**config.mk**
```make
export PLATFORM = asap7
export DESIGN_NAME = store_data_queue
export DESIGN_NICKNAME = d
export VERILOG_FILES = /design/src/rtl/store_data_queue.sv
export SDC_FILE = /design/constraint.sdc
export NUM_CORES = 1
export LEC_CHECK = 0
export ABC_CLOCK_PERIOD_IN_PS = 315
export BUFFER_PORTS_ARGS = -buffer_cell BUFx2_ASAP7_75t_R
export CORE_ASPECT_RATIO = 0.9
export CORE_MARGIN = 0.5
export CORE_UTILIZATION = 30
export CORNER = BC
export DETAILED_ROUTE_END_ITERATION = 10
export GPL_TIMING_DRIVEN = 0
export PLACE_DENSITY = 0.53
export SYNTH_ARGS = -nofsm -noshare
export SYNTH_HDL_FRONTEND = slang
export SYNTH_SLANG_ARGS = --single-unit
```
**constraint.sdc**
```tcl
# times in ps, capacitances in fF
create_clock -name clk -period 315 [get_ports clk]
set_clock_uncertainty 15 [all_clocks]
set_input_delay 63 -clock clk [delete_from_list [all_inputs] [get_ports clk]]
set_output_delay 63 -clock clk [all_outputs]
set_load 2 [all_outputs]
```
**src/rtl/store_data_queue.sv**
```systemverilog
// store_data_queue: aligns MEM stores into word address/data/strobe and
// buffers them in an in-order FIFO whose head drives a valid/ack write port.
// Ports: st_* store request in (valid/ready/err), mem_* write port out with
// mem_ack_i, ld_addr_i/ld_hit_o load-hazard probe, empty_o drain status.
// Build option: STORE_UNALIGNED_EN enables SWL/SWR (otherwise they error).

package store_pkg;
   localparam logic [3:0] STORE_NONE = 4'd0;
   localparam logic [3:0] STORE_SB   = 4'd1;
   localparam logic [3:0] STORE_SH   = 4'd2;
   localparam logic [3:0] STORE_SW   = 4'd3;
   localparam logic [3:0] STORE_SC   = 4'd4;
   localparam logic [3:0] STORE_SWL  = 4'd5;
   localparam logic [3:0] STORE_SWR  = 4'd6;
endpackage

module store_data_queue
   import store_pkg::*;
#(
   parameter int DEPTH = 4
) (
   input  logic        clk,
   input  logic        rst_n,
   input  logic        st_valid_i,
   output logic        st_ready_o,
   input  logic [3:0]  store_type_i,
   input  logic [31:0] st_addr_i,
   input  logic [31:0] st_data_i,
   output logic        st_err_o,
   output logic        mem_req_o,
   output logic [31:0] mem_addr_o,
   output logic [31:0] mem_wdata_o,
   output logic [3:0]  mem_wstrb_o,
   input  logic        mem_ack_i,
   input  logic [31:0] ld_addr_i,
   output logic        ld_hit_o,
   output logic        empty_o
);

   localparam int AW = (DEPTH > 1) ? $clog2(DEPTH) : 1;
   localparam int CW = AW + 1;

   typedef enum logic {IDLE, REQ} state_t;

   state_t        state;
   logic [AW-1:0] wr_ptr;
   logic [AW-1:0] rd_ptr;
   logic [AW-1:0] rd_nxt;
   logic [CW-1:0] count;
   logic          full;
   logic          push;
   logic          pop;

   logic [29:0]   q_addr [DEPTH];
   logic [31:0]   q_data [DEPTH];
   logic [3:0]    q_strb [DEPTH];

   logic          is_st;
   logic          bad;
   logic [3:0]    a_strb;
   logic [31:0]   a_data;
   logic [1:0]    o;

   assign o = st_addr_i[1:0];

   always_comb begin
      is_st  = 1'b1;
      bad    = 1'b0;
      a_strb = 4'b0000;
      a_data = 32'h0;
      case (store_type_i)
         STORE_SB: begin
            a_strb = 4'b0001 << o;
            a_data = {4{st_data_i[7:0]}};
         end
         STORE_SH: begin
            bad    = o[0];
            a_strb = o[1] ? 4'b1100 : 4'b0011;
            a_data = {2{st_data_i[15:0]}};
         end
         STORE_SW, STORE_SC: begin
            bad    = (o != 2'b00);
            a_strb = 4'b1111;
            a_data = st_data_i;
         end
`ifdef STORE_UNALIGNED_EN
         STORE_SWL: begin
            case (o)
               2'd0: begin
                  a_strb = 4'b0001;
                  a_data = {24'h0, st_data_i[31:24]};
               end
               2'd1: begin
                  a_strb = 4'b0011;
                  a_data = {16'h0, st_data_i[31:16]};
               end
               2'd2: begin
                  a_strb = 4'b0111;
                  a_data = {8'h0, st_data_i[31:8]};
               end
               default: begin
                  a_strb = 4'b1111;
                  a_data = st_data_i;
               end
            endcase
         end
         STORE_SWR: begin
            case (o)
               2'd0: begin
                  a_strb = 4'b1111;
                  a_data = st_data_i;
               end
               2'd1: begin
                  a_strb = 4'b1110;
                  a_data = {st_data_i[23:0], 8'h0};
               end
               2'd2: begin
                  a_strb = 4'b1100;
                  a_data = {st_data_i[15:0], 16'h0};
               end
               default: begin
                  a_strb = 4'b1000;
                  a_data = {st_data_i[7:0], 24'h0};
               end
            endcase
         end
`else
         STORE_SWL, STORE_SWR: begin
            bad = 1'b1;
         end
`endif
         default: begin
            is_st = 1'b0;
         end
      endcase
   end

   assign full       = (count == CW'(DEPTH));
   assign st_ready_o = !full;
   assign st_err_o   = st_valid_i & is_st & bad;
   assign push       = st_valid_i & is_st & !bad & !full;
   assign pop        = (state == REQ) & mem_ack_i;
   assign empty_o    = (count == '0);
   assign rd_nxt     = rd_ptr + 1'b1;

   always_ff @(posedge clk) begin
      if (push) begin
         q_addr[wr_ptr] <= st_addr_i[31:2];
         q_data[wr_ptr] <= a_data;
         q_strb[wr_ptr] <= a_strb;
      end
   end

   always_ff @(posedge clk or negedge rst_n) begin
      if (!rst_n) begin
         wr_ptr      <= '0;
         rd_ptr      <= '0;
         count       <= '0;
         state       <= IDLE;
         mem_req_o   <= 1'b0;
         mem_addr_o  <= 32'h0;
         mem_wdata_o <= 32'h0;
         mem_wstrb_o <= 4'h0;
      end else begin
         if (push) wr_ptr <= wr_ptr + 1'b1;
         if (pop)  rd_ptr <= rd_nxt;
         count <= count + CW'(push) - CW'(pop);
         case (state)
            IDLE: begin
               if (count != '0) begin
                  state       <= REQ;
                  mem_req_o   <= 1'b1;
                  mem_addr_o  <= {q_addr[rd_ptr], 2'b00};
                  mem_wdata_o <= q_data[rd_ptr];
                  mem_wstrb_o <= q_strb[rd_ptr];
               end
            end
            default: begin
               if (mem_ack_i) begin
                  if (count > CW'(1)) begin
                     mem_addr_o  <= {q_addr[rd_nxt], 2'b00};
                     mem_wdata_o <= q_data[rd_nxt];
                     mem_wstrb_o <= q_strb[rd_nxt];
                  end else if (push) begin
                     // next head is the entry being written this edge
                     mem_addr_o  <= {st_addr_i[31:2], 2'b00};
                     mem_wdata_o <= a_data;
                     mem_wstrb_o <= a_strb;
                  end else begin
                     state       <= IDLE;
                     mem_req_o   <= 1'b0;
                     mem_addr_o  <= 32'h0;
                     mem_wdata_o <= 32'h0;
                     mem_wstrb_o <= 4'h0;
                  end
               end
            end
         endcase
      end
   end

   // an entry is live when its distance from the head is below count
   always_comb begin
      logic [AW-1:0] off;
      ld_hit_o = 1'b0;
      for (int i = 0; i < DEPTH; i++) begin
         off = AW'(i) - rd_ptr;
         if (({1'b0, off} < count) &&
             ({q_addr[i], ld_addr_i[1:0]} == ld_addr_i))
            ld_hit_o = 1'b1;
      end
   end

endmodule
```
=== After elaboration in Yosys (flattened, before gate mapping) ===
Memory sizes are Yosys's and may differ from the RTL's.
Cells that the tools add are included.
Widths: inputs -> output; s select.

* Add/subtract/negate cells: 8
* $lt $le $gt $ge: 5
* Eq/ne operators: 14
* Shifts and indexed selects: 1
* Multiplexer cells: 35
* Bitwise gates (word level): 5
* Reductions and logical operators: 15

{| class="wikitable"
|+ Operator list
! cell !! count
|-
| $mux 32 || 10
|-
| $eq 30x30->1 || 4
|-
| $pmux 32 s3 || 1
|-
| $mux 4 || 6
|-
| $mux 1 || 16
|-
| $eq 4x3->1 const B || 3
|-
| $lt 2x3->1 || 4
|-
| $pmux 4 s3 || 1
|-
| $eq 4x2->1 const B || 2
|-
| $ne 2x2->1 const B || 3
|-
| $reduce_or 6->1 || 1
|-
| $and 1x1->1 || 5
|-
| $add 2x1->2 const B || 2
|-
| $eq 4x1->1 const B || 1
|-
| $logic_and 1x1->1 || 4
|-
| $reduce_and 4->1 || 1
|-
| $reduce_bool 2->1 || 2
|-
| $reduce_or 2->1 || 2
|-
| $shl 1x2->4 const A || 1
|-
| $sub 1x2->2 const A || 2
|-
| $sub 2x2->2 const A || 2
|-
| $add 3x1->3 || 1
|-
| $eq 3x3->1 const B || 1
|-
| $gt 3x1->1 const B || 1
|-
| other kinds (6) || 7
|}

* Register bits after elaboration: 77
* Memory bits (writable): 264
* Input bits: 104
* Memories: 3

{| class="wikitable"
|+ Memory list
! name !! words !! bits a word !! read ports !! clocked after memory_dff !! wr ports !! RTL line !! RTL
|-
| q_data || 4 || 32 || 2 || 0 || 1 || 55 || <nowiki>logic [31:0] q_data [DEPTH];</nowiki>
|-
| q_addr || 4 || 30 || 6 || 0 || 1 || 54 || <nowiki>logic [29:0] q_addr [DEPTH];</nowiki>
|-
| q_strb || 4 || 4 || 2 || 0 || 1 || 56 || <nowiki>logic [3:0] q_strb [DEPTH];</nowiki>
|}

=== Longest topological paths before layout ===
Gate-level depths: netlist (run 1).

* Depth after elaboration: 10
* Depth in mapped cells: 10
* Depth with buffers taken out: 8

=== Worst setup path after synthesis (run 1) ===
Ideal clock, no wire load.

* Kind: input to register
* Start point: input port store_type_i[1]
* End point: register count[2]
* Library setup time: 14.7 ps
* Data arrival time: 276.9 ps
* Setup slack: 8.5 ps
* Stages on the path: 10
* Cells stage by stage: BUFx3 -> NAND3x2 -> OA211x2 -> AOI221x1 -> BUFx2 -> XNOR2x2 -> AND2x2 -> FAx1 -> XNOR2x2 -> XNOR2x2

* Cells in the longest elaborated chain, start to end: 8

{| class="wikitable"
|+ Ends and longest elaborated chain
! element !! RTL line !! RTL
|-
| start: declaration || 26 || <nowiki>input logic [3:0] store_type_i,</nowiki>
|-
| $eq 4x2->1 (tied with other cells) || 71 || <nowiki>case (store_type_i)</nowiki>
|-
| $reduce_or 6->1 (no source line) / $reduce_or 2->1 (equally long branches) || - ||
|-
| $mux 1 / $pmux 1 s3 (equally long branches) || 71 ||
|-
| $and 1x1->1 / $logic_not 1->1 (equally long branches) || 141 || <nowiki>assign push = st_valid_i & is_st & !bad & !full;</nowiki>
|-
| $and 1x1->1 (*) (2 in a row) || 141 ||
|-
| $add 3x1->3 (*) || 167 || <nowiki>count <= count + CW'(push) - CW'(pop);</nowiki>
|-
| $sub 3x1->3 (*) || 167 ||
|-
| end signal: assignment || 167 ||
|-
| end: declaration || 49 || <nowiki>logic [CW-1:0] count;</nowiki>
|}

Every way passes the cells marked *; elsewhere a longest branch is shown, timed or not.
A chain may end at the register's enable or synchronous reset.

=== Worst setup path in the final report (run 1) ===
* Start point: register rd_ptr[0]
* End point: output port ld_hit_o

* Cells in the longest elaborated chain, start to end: 7

{| class="wikitable"
|+ Ends and longest elaborated chain
! element !! RTL line !! RTL
|-
| start: declaration || 47 || <nowiki>logic [AW-1:0] rd_ptr;</nowiki>
|-
| start signal: assignment || 166 || <nowiki>if (pop) rd_ptr <= rd_nxt;</nowiki>
|-
| $sub 1x2->2 || 207 || <nowiki>off = AW'(i) - rd_ptr;</nowiki>
|-
| $lt 2x3->1 || 208 || <nowiki>if (({1'b0, off} < count) &&</nowiki>
|-
| $logic_and 1x1->1 || 208 ||
|-
| $mux 1 (3 in a row) || 208 ||
|-
| $mux 1 (*) || 208 ||
|-
| end: declaration || 36 || <nowiki>output logic ld_hit_o,</nowiki>
|}

Marked as above.

==> impl_metrics.json, run 1 <==
{
  "status": "complete, but fails checks",
  "violations": "negative setup slack",
  "endpoint_kind": "primary output",
  "synth-main-ff-cell": "DFFHQNx1",
  "final_area_um2": 356,
  "yosys-top-cells-count": "AO21x1 (342), OA211x2 (295), INVx1 (285), DFFHQNx1 (264), NAND2x1 (250)",
  "cp.required_ps": 237,
  "ys_warn_count": 1,
  "clock_latency_ps": 74,
  "synth_cells": 2644,
  "dr_total_vias": 28570,
  "die_h_um": 32.0,
  "synth.area.top_cells": "DFFHQNx1 (24%), OA211x2 (11%), AO21x1 (9.4%), DFFASRHQNx1 (8.9%), NAND2x1 (6.8%)",
  "ant_nets": 0,
  "cap_violations": 0,
  "gp_congestion": 0.628,
  "dpl-instance-area_um2": 344,
  "hold_viol": 0,
  "initialDrtViolationCount": 700,
  "yosysMostFrequentCell": "AO21x1",
  "port_buffers": 168,
  "avgViaCountPerCell": 8.76,
  "fmax_mhz": 2880,
  "h-tree-depth": 1,
  "fin_ws_ps": -32.6,
  "irDropWorstVdd_uv": 7760,
  "grt_pass1_vias": 23371,
  "dieWidth_um": 35.4,
  "overflow": 0,
  "p_per_area_nw_per_um2": 34800,
  "place_ws_ps": -31.4,
  "path_clk_slew_ps": 19,
  "layout_worst_path_cycle_share_pct": 110,
  "clock-sinks": 339,
  "cts_buffer_depth": 3,
  "n_antenna_cell": 0,
  "async_flop_share_pct": 22.1,
  "final-max-slew-violation-count": 0,
  "min_path_type": "primary input to register",
  "setup_viol": 1,
  "routed_wl_mm": 12.5,
  "worst-slew-pin-transition_ps": 111,
  "syn_area_um2": 319,
  "firstDrtPassIters": 4,
  "cts_root_buf": "BUFx8",
  "drc": 0,
  "core_area_um2": 1060,
  "slew-limit-headroom_pct": 65.3,
  "ios": 177,
  "grt_pass1_wl_mm": 16.8,
  "start_kind": "register",
  "min_period_ps": 348,
  "drive_gt1_share_pct": 38.0,
  "cts_tree": "done",
  "p_leak_uw": 0.211,
  "multi_input_area_um2": 183,
  "grt_max_degree": 30,
  "setup.worst_path.class": "register to primary output",
  "fillCellCount": 5330,
  "layout.nets": 3065,
  "routedWlPerCell_um": 3.83,
  "std_cell_rows": 114,
  "initial_core_util_pct": 30.2,
  "cts_made_buffers": 21,
  "worstPathArrival_ps": 270,
  "syn2layout_area_growth_pct": 11.6,
  "dp_hpwl_mm": 9.08,
  "register_area_um2": 106,
  "synth_area_leader_cell": "DFFHQNx1",
  "ys_seq_area_share_pct": 33.0,
  "syn_avg_cell_area_um2": 0.121,
  "synth_seq_cells": 339,
  "die_area_um2": 1130,
  "synth_top_area_share_pct": 24.1,
  "grt_util_all_layers_pct": 12.7,
  "ys_types": 39,
  "cp_max_fo": 4,
  "grt_setup_unrepaired": "yes"
}
-- worst max-delay path: stages (launching register included) --
cell and delay (ps):
DFFASRHQNx1 53, BUFx6f 21, BUFx12f 13, AO21x1 17
AO21x1 17, NAND2x1 10, AND5x1 31, OR4x1 16
BUFx3 15
-- layer usage --
| metal | up-vias | track usage (%) | wire length, um |
|---|---|---|---|
| M1 | 9724 | - | - |
| M2 | 16306 | 31.2 | 5030 |
| M3 | 2311 | 25.2 | 5840 |
| M4 | 225 | 3.31 | 1360 |
| M5 | 4 | 1.78 | 257 |
| M6 | 0 | 0 | 0 |
| M7 | - | 0 | 0 |
-- cell families after synthesis --
logic type	Yosys count	share of synthesized area, %
AOI/OAI and AO/OA	929	30.4
other	2	0.0274
xor gates and xnor gates	115	5.77
adders and majority gates	2	0.105
buffers and inverters	526	9.62
DFF	339	33.0
and+or+nand+nor	731	21.0
-- layout make-up --
cell class	instances	area share, %
buffer	237	5.18
clock buffer	34	2.23
inverter	285	3.53
clock inverter	3	0.0532
sequential	339	29.6
multi-input combinational	1777	51.4
tie	77	0.945
timing repair buffer	222	4.73
tap	286	2.34
-- report_power, final --
group          switching, uW  internal, uW  leakage (uW)
Sequential               779          3120        0.0496
Clock                    629           692       0.00777
Combinational           3690          3490         0.154
-- cells in the final DEF (no fill, tap or decap), drive strengths merged, types with 33 or more instances in the layout --
master       n
BUF        493
AO21       342
OA211      295
INV        288
DFFHQN     264
NAND2      253
AND3       166
OA21       163
XOR2       105
OR4        100
NOR2        92
AOI21       91
DFFASRHQN   75
TIEHI       75
OR3         33
-- registers in the layout, indices dropped and copies added (netlist names) --
register and cells:
q_strb 16, mem_addr_o 30, mem_req_o 1, q_data 128
rd_ptr 2, mem_wdata_o 32, count 3, wr_ptr 2
q_addr 120, mem_wstrb_o 4, state 1
-- final timing paths --
kind / start / endpoint / slack, ps / depth (start not counted)
setup / recovery: rd_ptr[0] / ld_hit_o / -33 / 8
hold / removal: st_addr_i[14] / q_addr[2][12] / 4 / 3
setup reg to reg: count[2] / count[2] / 20 / 9
hold reg to reg: q_data[1][4] / q_data[1][4] / 21 / 1
max in group asynchronous: rst_n / mem_wdata_o[14] / 173 / 5
min in group asynchronous: rst_n / mem_addr_o[4] / 8 / 3
-- stage by stage --
step / utilization (%) / TNS [ps] / total power [uW] / hold slack [ps] / cells
floorplan: - / 0 / 9460 / 20.2 / 2719
global placement: 32.5 / -46.9 / 10900 / 21.0 / 3173
detailed placement: 32.5 / -50.1 / 10900 / 21.3 / 3175
CTS: 33.7 / -31.6 / 12300 / 0.321 / 3260
global route: 33.7 / -38.2 / 12700 / 0.617 / 3260
finish: 33.7 / -32.6 / 12400 / 3.98 / 3260
-- timing repair --
action                                  in CTS  in global routing
cloned                                       0                  0
gates resized for setup                     32                  1
setup buffers                               11                  0
endpoints found under the setup margin       2                  2
endpoints found under the hold margin      104                  0
pin swaps                                    1                  0
hold buffers                                41                  0
(Power assumes the default switching activity.)
==> run 2, diff against run 1 <==
Settings changed: CELL_PAD_IN_SITES_DETAIL_PLACEMENT set to 1, CELL_PAD_IN_SITES_GLOBAL_PLACEMENT set to 2, CORE_UTILIZATION 30 to 40, PLACE_DENSITY 0.53 to 0.88.
==> impl_metrics.json, run 2 (synthesis results as in run 1) <==
{
  "syn2layout_area_growth_pct": 11.3,
  "setup_viol": 1,
  "ios": 177,
  "routedWlPerCell_um": 3.80,
  "irDropWorstVdd_uv": 11600,
  "violations": "negative setup slack",
  "grt_util_all_layers_pct": 16.6,
  "dr_total_vias": 28949,
  "p_switching_uw": 5130,
  "p_int_uw": 7310,
  "ant_nets": 0,
  "r2r-end": "count[2]",
  "drc": 0,
  "clock_latency_ps": 71,
  "std_cell_rows": 99,
  "cts_tree": "done",
  "p_seq_share_pct": 31.4,
  "cpLargestDelayFamily": "simple AND/OR/NAND/NOR gates",
  "p_comb_share_pct": 57.8,
  "slew-limit-headroom_pct": 79.0,
  "reg2reg_setup_slack_ps": 20,
  "hold_viol": 0,
  "fin_ws_ps": -28.2,
  "power_uw": 12400,
  "power_frac_clock_pct": 10.8,
  "fin_tns_setup_ps": -28.2,
  "cp.required_ps": 237,
  "reg.largest.list": "q_data: 128 flops, q_addr: 120 flops, mem_wdata_o: 32 flops",
  "path_buf_inv": 1,
  "hold_end": "q_addr[3][20]",
  "p_leak_uw": 0.211,
  "instances_no_fill": 3217,
  "cap_violations": 0,
  "min-delay-start": "st_addr_i[22]",
  "slowest_stage": "DFFHQNx2",
  "utilization_pct": 44.8,
  "clock-sinks": 339,
  "setup.worst_path.class": "register to primary output",
  "dieWidth_um": 30.8,
  "fmax_mhz": 2910,
  "n_antenna_cell": 0,
  "routed_wl_mm": 12.2,
  "h-tree-depth": 1,
  "avgViaCountPerCell": 9.00,
  "grt_setup_unrepaired": "yes",
  "mostFrequentLayoutCell": "BUFx2",
  "die_area_um2": 856,
  "reg2reg_depth": 9,
  "max_stage_delay_ps": 53,
  "port_buffers": 168,
  "min_period_ps": 343,
  "gp_congestion": 0.636,
  "grt_max_degree": 35,
  "core_area_um2": 794,
  "dpl.cell_count": 3137,
  "cp_max_fo": 4,
  "dp_hpwl_mm": 8.91,
  "grt_pass1_wl_mm": 16.8,
  "path_cells": "XOR2x2 -> AND4x1 -> AND4x1 -> AND5x1 -> OR4x1 -> BUFx3",
  "drive_gt1_share_pct": 37.9,
  "rr_startpoint": "count[2]",
  "cts_buffer_depth": 3,
  "worstPathArrival_ps": 265,
  "initial_core_util_pct": 40.2,
  "initialDrtViolationCount": 646,
  "endpoint_kind": "primary output",
  "start_kind": "register",
  "cts_root_buf": "BUFx8",
  "mostFrequentLayoutCells": "BUFx2 (407), AO21x1 (342), OA211x2 (295), INVx1 (282), DFFHQNx1 (259)",
  "largest_reg_flops": 128,
  "hold_depth": 2,
  "p_per_area_nw_per_um2": 35000,
  "firstDrtPassIters": 6,
  "layout_worst_path_cycle_share_pct": 109,
  "grt_pass1_vias": 25236,
  "regMostFlops": "q_data",
  "min_path_type": "primary input to register",
  "worst-slew-pin-transition_ps": 67.3,
  "p_sw_share_pct": 41.2,
  "status": "complete, but fails checks",
  "crit_top_cell": "AND4x1",
  "cts_made_buffers": 21,
  "die_h_um": 27.8,
  "overflow": 0,
  "layout.nets": 3060,
  "path_clk_slew_ps": 19,
  "final-max-slew-violation-count": 0
}
-- run 2: changes by cell type in the layout (fill, tap and decap cells not counted), moves of 2 or more --
cell / change
BUFx2: -12
BUFx3: +6
BUFx4f: -6
INVx3: +3
BUFx12: +2
INVx4: +2
INVx5: +2
-- run 2: power by group through the flow --
| stage | Clock [uW] | Combinational, uW | Sequential, uW |
|---|---|---|---|
| 3_5_place_dp | 0 | 6960 | 3950 |
| 5_1_grt | 1390 | 7360 | 3950 |
| 4_1_cts | 1340 | 7070 | 3900 |
| 6_report | 1350 | 7190 | 3910 |
| 3_3_place_gp | 0 | 6880 | 3940 |
| 2_1_floorplan | 0 | 5640 | 3820 |
-- run 2: worst max path at each step --
stage	depth (start not counted)	from	slack, ps	endpoint
after global placement	10	store_type_i[3]	-31	count[2]
after global routing	7	rd_ptr[0]	-32	ld_hit_o
after CTS	6	q_addr[0][28]	-28	ld_hit_o
after floorplan	10	store_type_i[1]	8	count[2]
final	6	q_addr[2][6]	-28	ld_hit_o
after detailed placement	10	store_type_i[3]	-34	count[2]
-- run 2: routing by layer --
layer | vias up | routed length (um) | GRT usage [%]
M7 | - | 0 | 0
M2 | 16321 | 4430 | 38.9
M1 | 9714 | - | -
M4 | 309 | 1700 | 5.68
M6 | 0 | 8 | 0
M3 | 2595 | 5780 | 33.6
M5 | 10 | 300 | 2.32
-- run 2: worst reg2reg max path, stage by stage, from the launching register on --
cell         delay (ps)
DFFASRHQNx1          39
BUFx2                23
INVx1                24
AOI221x1             34
BUFx2                35
XNOR2x2              28
AND2x2               17
FAx1                 19
XNOR2x2              29
XNOR2x2              20
-- run 2: what timing repair did --
action                                  CTS  global route
setup buffers                            15             0
endpoints found under the setup margin    2             2
gates resized for setup                  28             2
pin swaps                                 9             0
hold endpoints to repair                 58             0
hold buffers                             32             0
-- run 2: area by class of cell --
type,count,area [um2]
Buffer,237,18.4
Clock buffer,29,7.71
Clock inverter,8,0.889
Fill cell,5332,438
Inverter,285,12.6
Multi-Input combinational cell,1777,183
Sequential cell,339,105
Tap cell,248,7.23
Tie cell,77,3.37
Timing Repair Buffer,217,16.5
-- run 2: metrics by stage --
step,setup WS [ps],hold WS (ps),area (um2)
after floorplan,8.45,20.2,323
after global placement,-31.2,21.0,342
after detailed placement,-33.7,21.2,343
after CTS,-28.1,1.32,355
after global routing,-31.7,1.88,355
final,-28.2,2.61,355
